[src/rtl/flp_adder_norm_stage.sv]
// flp_adder_norm_stage: last stage of the floating-point adder pipeline.
// Takes the result sign, the common exponent and the aligned mantissa sum,
// renormalises one shift per cycle, applies overflow/underflow rules and
// returns a packed bfloat16-style result over a valid/ready handshake.
// Optional feature macro: FLP_NORM_ROUND_EN (round-to-nearest-even instead
// of truncation when the hidden bit is reached).
module flp_adder_norm_stage #(
    parameter int EXP_W  = 8,
    parameter int MANT_W = 7
) (
    input  logic              clk,
    input  logic              rst_n,
    input  logic              in_valid,
    output logic              in_ready,
    input  logic              in_sign,
    input  logic [EXP_W-1:0]  in_exp,
    input  logic [MANT_W+2:0] in_sum,
    input  logic              in_sticky,
    output logic              out_valid,
    input  logic              out_ready,
    output logic              out_sign,
    output logic [EXP_W-1:0]  out_exp,
    output logic [MANT_W-1:0] out_mant,
    output logic              out_ovf,
    output logic              out_unf
);

    localparam int SUM_W = MANT_W + 3;   // {carry, hidden, fraction, guard}

    localparam logic [1:0] ST_IDLE = 2'd0;
    localparam logic [1:0] ST_NORM = 2'd1;
    localparam logic [1:0] ST_DONE = 2'd2;

    localparam logic [EXP_W-1:0] EXP_ONES = '1;
    localparam logic [EXP_W-1:0] EXP_ONE  = EXP_W'(1);

    logic [1:0]        state_q,    state_d;
    logic              sign_q,     sign_d;
    logic [EXP_W-1:0]  exp_q,      exp_d;
    logic [SUM_W-1:0]  sum_q,      sum_d;
    logic              valid_q,    valid_d;
    logic [EXP_W-1:0]  res_exp_q,  res_exp_d;
    logic [MANT_W-1:0] res_mant_q, res_mant_d;
    logic              ovf_q,      ovf_d;
    logic              unf_q,      unf_d;

    // Exponent increment carried one bit wider so the wrap past all-ones is visible.
    logic [EXP_W:0]    exp_inc;
    logic              exp_inc_ovf;

`ifdef FLP_NORM_ROUND_EN
    logic              sticky_q, sticky_d;
    logic              round_up;
    logic [MANT_W:0]   frac_rnd;
`else
    // Truncation ignores the sticky input entirely.
    logic              unused_sticky;
    assign unused_sticky = in_sticky;
`endif

    assign exp_inc     = {1'b0, exp_q} + {{EXP_W{1'b0}}, 1'b1};
    assign exp_inc_ovf = exp_inc[EXP_W] || (exp_inc[EXP_W-1:0] == EXP_ONES);

    assign in_ready  = (state_q == ST_IDLE);
    assign out_valid = valid_q;
    assign out_sign  = sign_q;
    assign out_exp   = res_exp_q;
    assign out_mant  = res_mant_q;
    assign out_ovf   = ovf_q;
    assign out_unf   = unf_q;

    // Next-state and datapath: one normalisation action per NORM cycle.
    always_comb begin
        // NOTE: every variable gets its hold value first so no path leaves it unassigned (no latch).
        state_d    = state_q;
        sign_d     = sign_q;
        exp_d      = exp_q;
        sum_d      = sum_q;
        valid_d    = valid_q;
        res_exp_d  = res_exp_q;
        res_mant_d = res_mant_q;
        ovf_d      = ovf_q;
        unf_d      = unf_q;
`ifdef FLP_NORM_ROUND_EN
        sticky_d   = sticky_q;
        round_up   = sum_q[0] & (sticky_q | sum_q[1]);
        frac_rnd   = {1'b0, sum_q[MANT_W:1]} + {{MANT_W{1'b0}}, round_up};
`endif

        case (state_q)
            ST_IDLE: begin
                if (in_valid) begin
                    sign_d     = in_sign;
                    exp_d      = in_exp;
                    sum_d      = in_sum;
`ifdef FLP_NORM_ROUND_EN
                    sticky_d   = in_sticky;
`endif
                    res_exp_d  = '0;
                    res_mant_d = '0;
                    ovf_d      = 1'b0;
                    unf_d      = 1'b0;
                    state_d    = ST_NORM;
                end
            end

            ST_NORM: begin
                if (sum_q == '0) begin
                    // Exact zero: sign is kept, no flag.
                    res_exp_d  = '0;
                    res_mant_d = '0;
                    state_d    = ST_DONE;
                end else if (exp_q == '0) begin
                    res_exp_d  = '0;
                    res_mant_d = '0;
                    unf_d      = 1'b1;
                    state_d    = ST_DONE;
                end else if (exp_q == EXP_ONES) begin
                    // Exponent already saturated on entry: result is infinity.
                    res_exp_d  = EXP_ONES;
                    res_mant_d = '0;
                    ovf_d      = 1'b1;
                    state_d    = ST_DONE;
                end else if (sum_q[SUM_W-1]) begin
                    // Carry out of the add: shift right, fold guard into sticky.
                    sum_d = {1'b0, sum_q[SUM_W-1:1]};
                    exp_d = exp_inc[EXP_W-1:0];
`ifdef FLP_NORM_ROUND_EN
                    sticky_d = sticky_q | sum_q[0];
`endif
                    if (exp_inc_ovf) begin
                        res_exp_d  = EXP_ONES;
                        res_mant_d = '0;
                        ovf_d      = 1'b1;
                        state_d    = ST_DONE;
                    end
                end else if (sum_q[SUM_W-2]) begin
                    // Normalised: emit the fraction.
`ifdef FLP_NORM_ROUND_EN
                    if (frac_rnd[MANT_W]) begin
                        res_mant_d = '0;
                        if (exp_inc_ovf) begin
                            res_exp_d = EXP_ONES;
                            ovf_d     = 1'b1;
                        end else begin
                            res_exp_d = exp_inc[EXP_W-1:0];
                        end
                    end else begin
                        res_exp_d  = exp_q;
                        res_mant_d = frac_rnd[MANT_W-1:0];
                    end
`else
                    res_exp_d  = exp_q;
                    res_mant_d = sum_q[MANT_W:1];
`endif
                    state_d = ST_DONE;
                end else if (exp_q == EXP_ONE) begin
                    // Would need a denormal: flush to zero instead.
                    res_exp_d  = '0;
                    res_mant_d = '0;
                    unf_d      = 1'b1;
                    state_d    = ST_DONE;
                end else begin
                    // Leading zero: shift left, guard moves into the fraction LSB.
                    sum_d = {sum_q[SUM_W-2:0], 1'b0};
                    exp_d = exp_q - EXP_ONE;
                end
            end

            ST_DONE: begin
                // out_valid rises the cycle after entering DONE and holds until taken.
                if (valid_q && out_ready) begin
                    valid_d = 1'b0;
                    state_d = ST_IDLE;
                end else begin
                    valid_d = 1'b1;
                end
            end

            default: begin
                state_d = ST_IDLE;
                valid_d = 1'b0;
            end
        endcase
    end

    // State registers with synchronous active-low reset; reset drops any transaction in flight.
    always_ff @(posedge clk) begin
        // NOTE: sequential state uses non-blocking assignments so all flops update together.
        if (!rst_n) begin
            state_q    <= ST_IDLE;
            sign_q     <= 1'b0;
            exp_q      <= '0;
            sum_q      <= '0;
            valid_q    <= 1'b0;
            res_exp_q  <= '0;
            res_mant_q <= '0;
            ovf_q      <= 1'b0;
            unf_q      <= 1'b0;
`ifdef FLP_NORM_ROUND_EN
            sticky_q   <= 1'b0;
`endif
        end else begin
            state_q    <= state_d;
            sign_q     <= sign_d;
            exp_q      <= exp_d;
            sum_q      <= sum_d;
            valid_q    <= valid_d;
            res_exp_q  <= res_exp_d;
            res_mant_q <= res_mant_d;
            ovf_q      <= ovf_d;
            unf_q      <= unf_d;
`ifdef FLP_NORM_ROUND_EN
            sticky_q   <= sticky_d;
`endif
        end
    end

endmodule

[config.mk]
export PLATFORM = ihp-sg13g2
export DESIGN_NAME = flp_adder_norm_stage
export DESIGN_NICKNAME = d
export VERILOG_FILES = /design/src/rtl/flp_adder_norm_stage.sv
export SDC_FILE = /design/constraint.sdc
export NUM_CORES = 1
export LEC_CHECK = 0
export BUFFER_PORTS_ARGS = -buffer_cell sg13g2_buf_2
export CORE_UTILIZATION = 25
export DETAILED_ROUTE_END_ITERATION = 7
export PLACE_DENSITY = 0.42
export SLEW_MARGIN = 25
export SYNTH_ARGS = -nofsm -noshare
export SYNTH_HDL_FRONTEND = slang
export SYNTH_SLANG_ARGS = --single-unit
[constraint.sdc]
create_clock -name clk -period 2.9 [get_ports clk]
set_input_delay 0.29 -clock clk [delete_from_list [all_inputs] [get_ports clk]]
set_output_delay 0.29 -clock clk [all_outputs]
set_load 0.1 [all_outputs]
* Word-level counts from Yosys, hierarchy flattened *
Cells that the tools add are included.

word-level totals
  register bits after elaboration = 39
  bits of input ports = 24
  output and inout port bits = 20
  word-level logic and storage cells = 106

operators by class
  add/subtract/negate cells = 2
  eq/ne operators = 20
  muxes and demuxes = 60
  reduce and logical (&&, ||, !) cells = 14

operators with widths
  cell                                               count
  two-way mux 8 bit                                  15
  two-way mux 7 bit                                  8
  two-way mux 10 bit                                 4
  case mux 8 bit (2 select lines)                    2
  two-way mux 9 bit                                  3
  inequality test 3 bit (second input constant)      8
  case mux 10 bit (2 select lines)                   1
  two-way mux 2 bit                                  9
  == test 8 bit (second input constant)              2
  case mux 7 bit (2 select lines)                    1
  AND reduction 7 bit                                2
  two-way mux 1 bit                                  13
  logical NOT 10 bit                                 1
  inequality test 2 bit (second input constant)      5
  adder 8 x 1 -> 9 bit (second input constant)       1
  == test 8 x 1 -> 1 bit (second input constant)     1
  logical NOT 8 bit                                  1
  AND reduction 4 bit                                2
  subtractor 8 x 1 -> 8 bit (second input constant)  1
  inequality test 7 bit (second input constant)      1
  inequality test 6 bit (second input constant)      1
  case mux 1 bit (2 select lines)                    3
  case mux 2 bit (3 select lines)                    1
  AND reduction 6 bit                                1
  9 further kinds                                    9

* Logic depth before layout (Yosys ltp) *
  word-level depth = 9
  mapped depth = 9
  gate-level depth less buffers = 6

* Worst setup path after synthesis *
Ideal clock, no wire load.

  path type = reg-to-reg
  start = register state_q[1]
  end = register sum_q[1]
  setup time = 0.127 ns
  data arrival time = 1.739 ns
  required time = 2.773 ns
  slack = 1.034 ns
  cell stages (with the launch flop) = 9
  buffers on the path = 2
  period minus slack after synthesis = 1.866 ns
  cells stage by stage = dfrbpq_1 -> nor2_1 -> nand2_1 -> a22oi_1 -> nand3_1 -> buf_8 -> or2_1 -> buf_2 -> o21ai_1

on the way
  longest elaborated chain between the ends = 3
  elaborated cells between the ends (all ways) = 11
  those cells by class = 7 x eq/ne; 1 x mux; 3 x reduce/logical

ends and longest elaborated chain
  item                                                                                 line  source
  start: declaration                                                                   37    logic [1:0] state_q, state_d;
  start signal: assignment                                                             204   state_q <= state_d;
  logical NOT 2 bit (*)                                                                -
  net in_ready                                                                         14    output logic in_ready,
  inequality test 2 bit (no source line) / nonzero test 2 bit (equally long branches)  -
  AND reduction 7 bit (no source line)                                                 -
  end signal: assignment                                                               207   sum_q <= sum_d;
  end: declaration                                                                     40    logic [SUM_W-1:0] sum_q, sum_d;

The timed path passes the listed nets; every way through them passes the cells marked *.
A chain may end at the register's enable or synchronous reset.

* Worst setup path in the final report *
  start = register state_q[0]
  end = register sum_q[5]

on the way
  longest elaborated chain between the ends = 3
  elaborated cells between the ends (all ways) = 11
  those cells by class = 7 x eq/ne; 1 x mux; 3 x reduce/logical

ends and longest elaborated chain
  item                                                                line  source
  == test 2 x 1 -> 1 bit / logical NOT 2 bit (equally long branches)  90    case (state_q)
  inequality test 3 bit (no source line) (tied with other cells)      -
  AND reduction 7 bit (no source line)                                -

Several ways; a longest one is shown, not always the timed one.

==> flow_summary_export.csv <==
group,metric,value,unit
finish,area_growth,16.1,%
floorplanning,rows,34,
cts,cts_setup_buffers,0,
synth,netlist_instances,306,
setup_path,crit_start,"state_q[0]$_SDFFE_PN0P_",
sta,setup_slack,1.19,ns
global_routing,grt-ovfl-total,0,
sta,period_needed,1.71,ns
setup_path,cpPeakStageDelay,0.25,ns
placed_design,gp_congestion,0.472,
power_and_ir_drop,pwr-share-clk,13.7,%
sta,period_share,59.0,%
synth,synth_xor_area_share,0.655,%
cts,cts_sinks,39,
status,status,"completed",
global_routing,grt_max_degree,9,
synth,ys_seq_area_share,43.1,%
synth,synth-main-ff-cell,"dfrbpq_1",
sta,drv_fanout,0,
setup_path,worstSetupEndpointType,"flip-flop",
drt,ant_nets,0,
setup_path,cp_top_family,"simple AND/OR/NAND/NOR gates",
floorplanning,nWellTaps,0,
sta,max_slew_margin,83.1,%
sta,tns,0,ns
floorplanning,io_pins,44,
global_routing,grt_pass1_vias,2452,
floorplanning,die_area,28300,um2
setup_path,crit_chain,"nor2b_1, buf_1, nand4_1, and2_1, nand3_1, buf_1, or2_1, o21ai_1",
cts,ctsResizeCount,0,
synth,ys_warn_count,1,
hold_path,holdCritPathClass,"in -> reg",
setup_path,reg2reg_from,"state_q[0]$_SDFFE_PN0P_",
setup_path,arrival,1.81,ns
synth,synth.top_cells.by_count,"dfrbpq_1 (39), nand2_1 (35), nor2_1 (34)",
sta,setup_viol,0,
power_and_ir_drop,sw_frac_of_total,33.4,%
drt,drt_first_pass_iters,4,
drt,vias_per_cell,5.81,
finish,final_util,30.2,%
setup_path,crit_slowest_cell,"nor2b_1",
finish,antennaDiodeCount,0,
cts,cts_tree,"built",
synth,ys_top_cells_by_area,"dfrbpq_1 (43%), o21ai_1 (6.8%), a21oi_1 (6.3%)",
sta,hold_viol,0,
synth,synth.distinct_cells,30,
synth,syn_area,4430,um2
drt,route.detailed.drc,0,
power_and_ir_drop,p_sw,0.000597,W
synth,synth_seq_cells,39,
flow_run,max_cap_viol_count,0,
setup_path,start_kind,"flip-flop",
floorplanning,initial_core_util,26.0,%
drt,routed_wl,9990,um
synth,yosysTopAreaCell,"dfrbpq_1",
synth,synth_comb_area_leader,"simple AND/OR/NAND/NOR gates",
setup_path,cp.depth,8,
hold_path,min_from,"rst_n",
cts,clkTransAtPathRegs,0.04,ns
cts,cts_hold_buf,0,
setup_path,crit_buf_inv,2,
power_and_ir_drop,power_frac_comb,34.3,%
floorplanning,die_w,168,um
hold_path,holdPathStages,2,
power_and_ir_drop,power_density,347,nW/um2
drt,avgRoutedWirePerCell,24.9,um
cts,cts_buffers,9,
power_and_ir_drop,p_seq_share,52.0,%
setup_path,critical_path_required,3.00,ns
cts,clk_latency,0.23,ns
finish,n_fill_cell,1213,
finish,drive_gt1_share,14.2,%
sta,skew,0.00819,ns
sta,slew_violations,0,
sta,max_freq,585,MHz
sta,holdWs,0.229,ns
setup_path,path_common_cell,"buf_1",
synth,synth.mux.area_fraction,2.05,%
setup_path,critical_path_class,"reg -> reg",
power_and_ir_drop,p_int,0.00119,W
global_routing,grt_pass1_wl,15700,um
floorplanning,coreArea,17000,um2
floorplanning,die_y,168,um
global_routing,antenna_found_initial,0,
drt,vias,2328,
synth,synth_top_cell_area_share,43.1,%
placed_design,pre_cts_ws,1.21,ns
power_and_ir_drop,power.total,0.00179,W
power_and_ir_drop,power.leakage,747,nW
power_and_ir_drop,max-vdd-ir-drop,0.00317,V
setup_path,cp_max_fo,8,
global_routing,grt_util_all_layers,4.93,%
cts,ctsHtreeMaxLevel,3,
synth,synth.most_common_cell,"dfrbpq_1",
synth,synth_compound_area_share,20.9,%
cts,cts-root-buf,"buf_4",
placed_design,numPortBuffers,42,
synth,avgSynthCellArea,14.5,um2
finish,nNetsFinal,426,
sta,rsz0062_at_grt,"no",
setup_path,r2r_cells,8,
drt,drt_iter0_drc,135,
synth,yosys.area_share.simple,25.3,%
placed_design,dpl.hpwl,7720,um
sta,worstMarginPinSlew,0.425,ns
cts,clockBufferDepth,2,
[state kept, by name, summed over array words and instances (netlist names)]
signal / count
exp_q: 8
out_exp: 8
out_mant: 7
out_ovf: 1
out_sign: 1
out_unf: 1
out_valid: 1
state_q: 2
sum_q: 10
[per-layer routing]
| layer | routed length (um) | up-vias | GRT usage (%) |
|---|---|---|---|
| Metal1 | - | 1242 | - |
| Metal5 | 5 | - | 0 |
| Metal4 | 132 | 2 | 0 |
| Metal2 | 5350 | 1046 | 12.5 |
| Metal3 | 4500 | 38 | 7.77 |
[power by group through the flow]
stage / logic (W) / clock network [W] / registers, W
floorplan: 0.000491 / 0 / 0.000951
global placement: 0.000609 / 0 / 0.000939
detailed placement: 0.000612 / 0 / 0.000940
CTS: 0.000615 / 0.000261 / 0.000929
global route: 0.000686 / 0.000283 / 0.000940
finish: 0.000613 / 0.000245 / 0.000930
[path summary, 6_finish.rpt]
path | endpoint | slack [ns]
worst max-delay path | sum_q[5]$_SDFFE_PN0P_ | 1.19
worst min-delay path | sum_q[8]$_SDFFE_PN0P_ | 0.23
worst max register to register | sum_q[5]$_SDFFE_PN0P_ | 1.19
worst min register to register | out_ovf$_SDFFE_PN0P_ | 0.29
[worst register-to-register path, stage delays in order, from the launching register on]
cell and delay, ns:
dfrbpq_1 0.23, nor2b_1 0.25, buf_1 0.25, nand4_1 0.14, and2_1 0.13, nand3_1 0.16, buf_1 0.13, or2_1 0.18
o21ai_1 0.11
[cell families after synthesis]
kind of cell              count (synthesis)
AOI/OAI and AO/OA                        93
xor gates and xnor gates                  2
buffers and inverters                    36
DFF                                      39
muxes                                     5
other                                     1
and+or+nand+nor                         130
[cells in the final DEF (no fill, tap or decap), types with 2 or more instances in the layout]
cell / count
a21o_1: 12
a21oi_1: 31
a22oi_1: 15
and2_1: 5
buf_1: 25
buf_2: 42
buf_4: 9
dfrbpq_1: 39
inv_1: 17
mux2_1: 5
nand2_1: 35
nand2b_1: 11
nand3_1: 13
nand4_1: 5
nor2_1: 34
nor2b_1: 5
nor3_1: 5
nor4_1: 4
nor4_2: 2
o21ai_1: 33
or2_1: 6
or4_1: 2
tiehi: 39
xnor2_1: 2
[per-stage QoR]
stage,cell area [um2],cells
6_report,5150,401
5_1_grt,5150,401
4_1_cts,5150,401
3_5_place_dp,5010,391
3_3_place_gp,5010,391
2_1_floorplan,4710,344
[layout make-up]
class,instances,area [um2],share of cell area (%)
clock buffer,9,131,2.54
clock inverter,1,5.44,0.106
inverter,16,87.1,1.69
multi-input combinational,230,2170,42.1
sequential,39,1910,37.1
tie,39,283,5.50
timing repair buffer,67,562,10.9
Power figures use the tool's default switching activity.
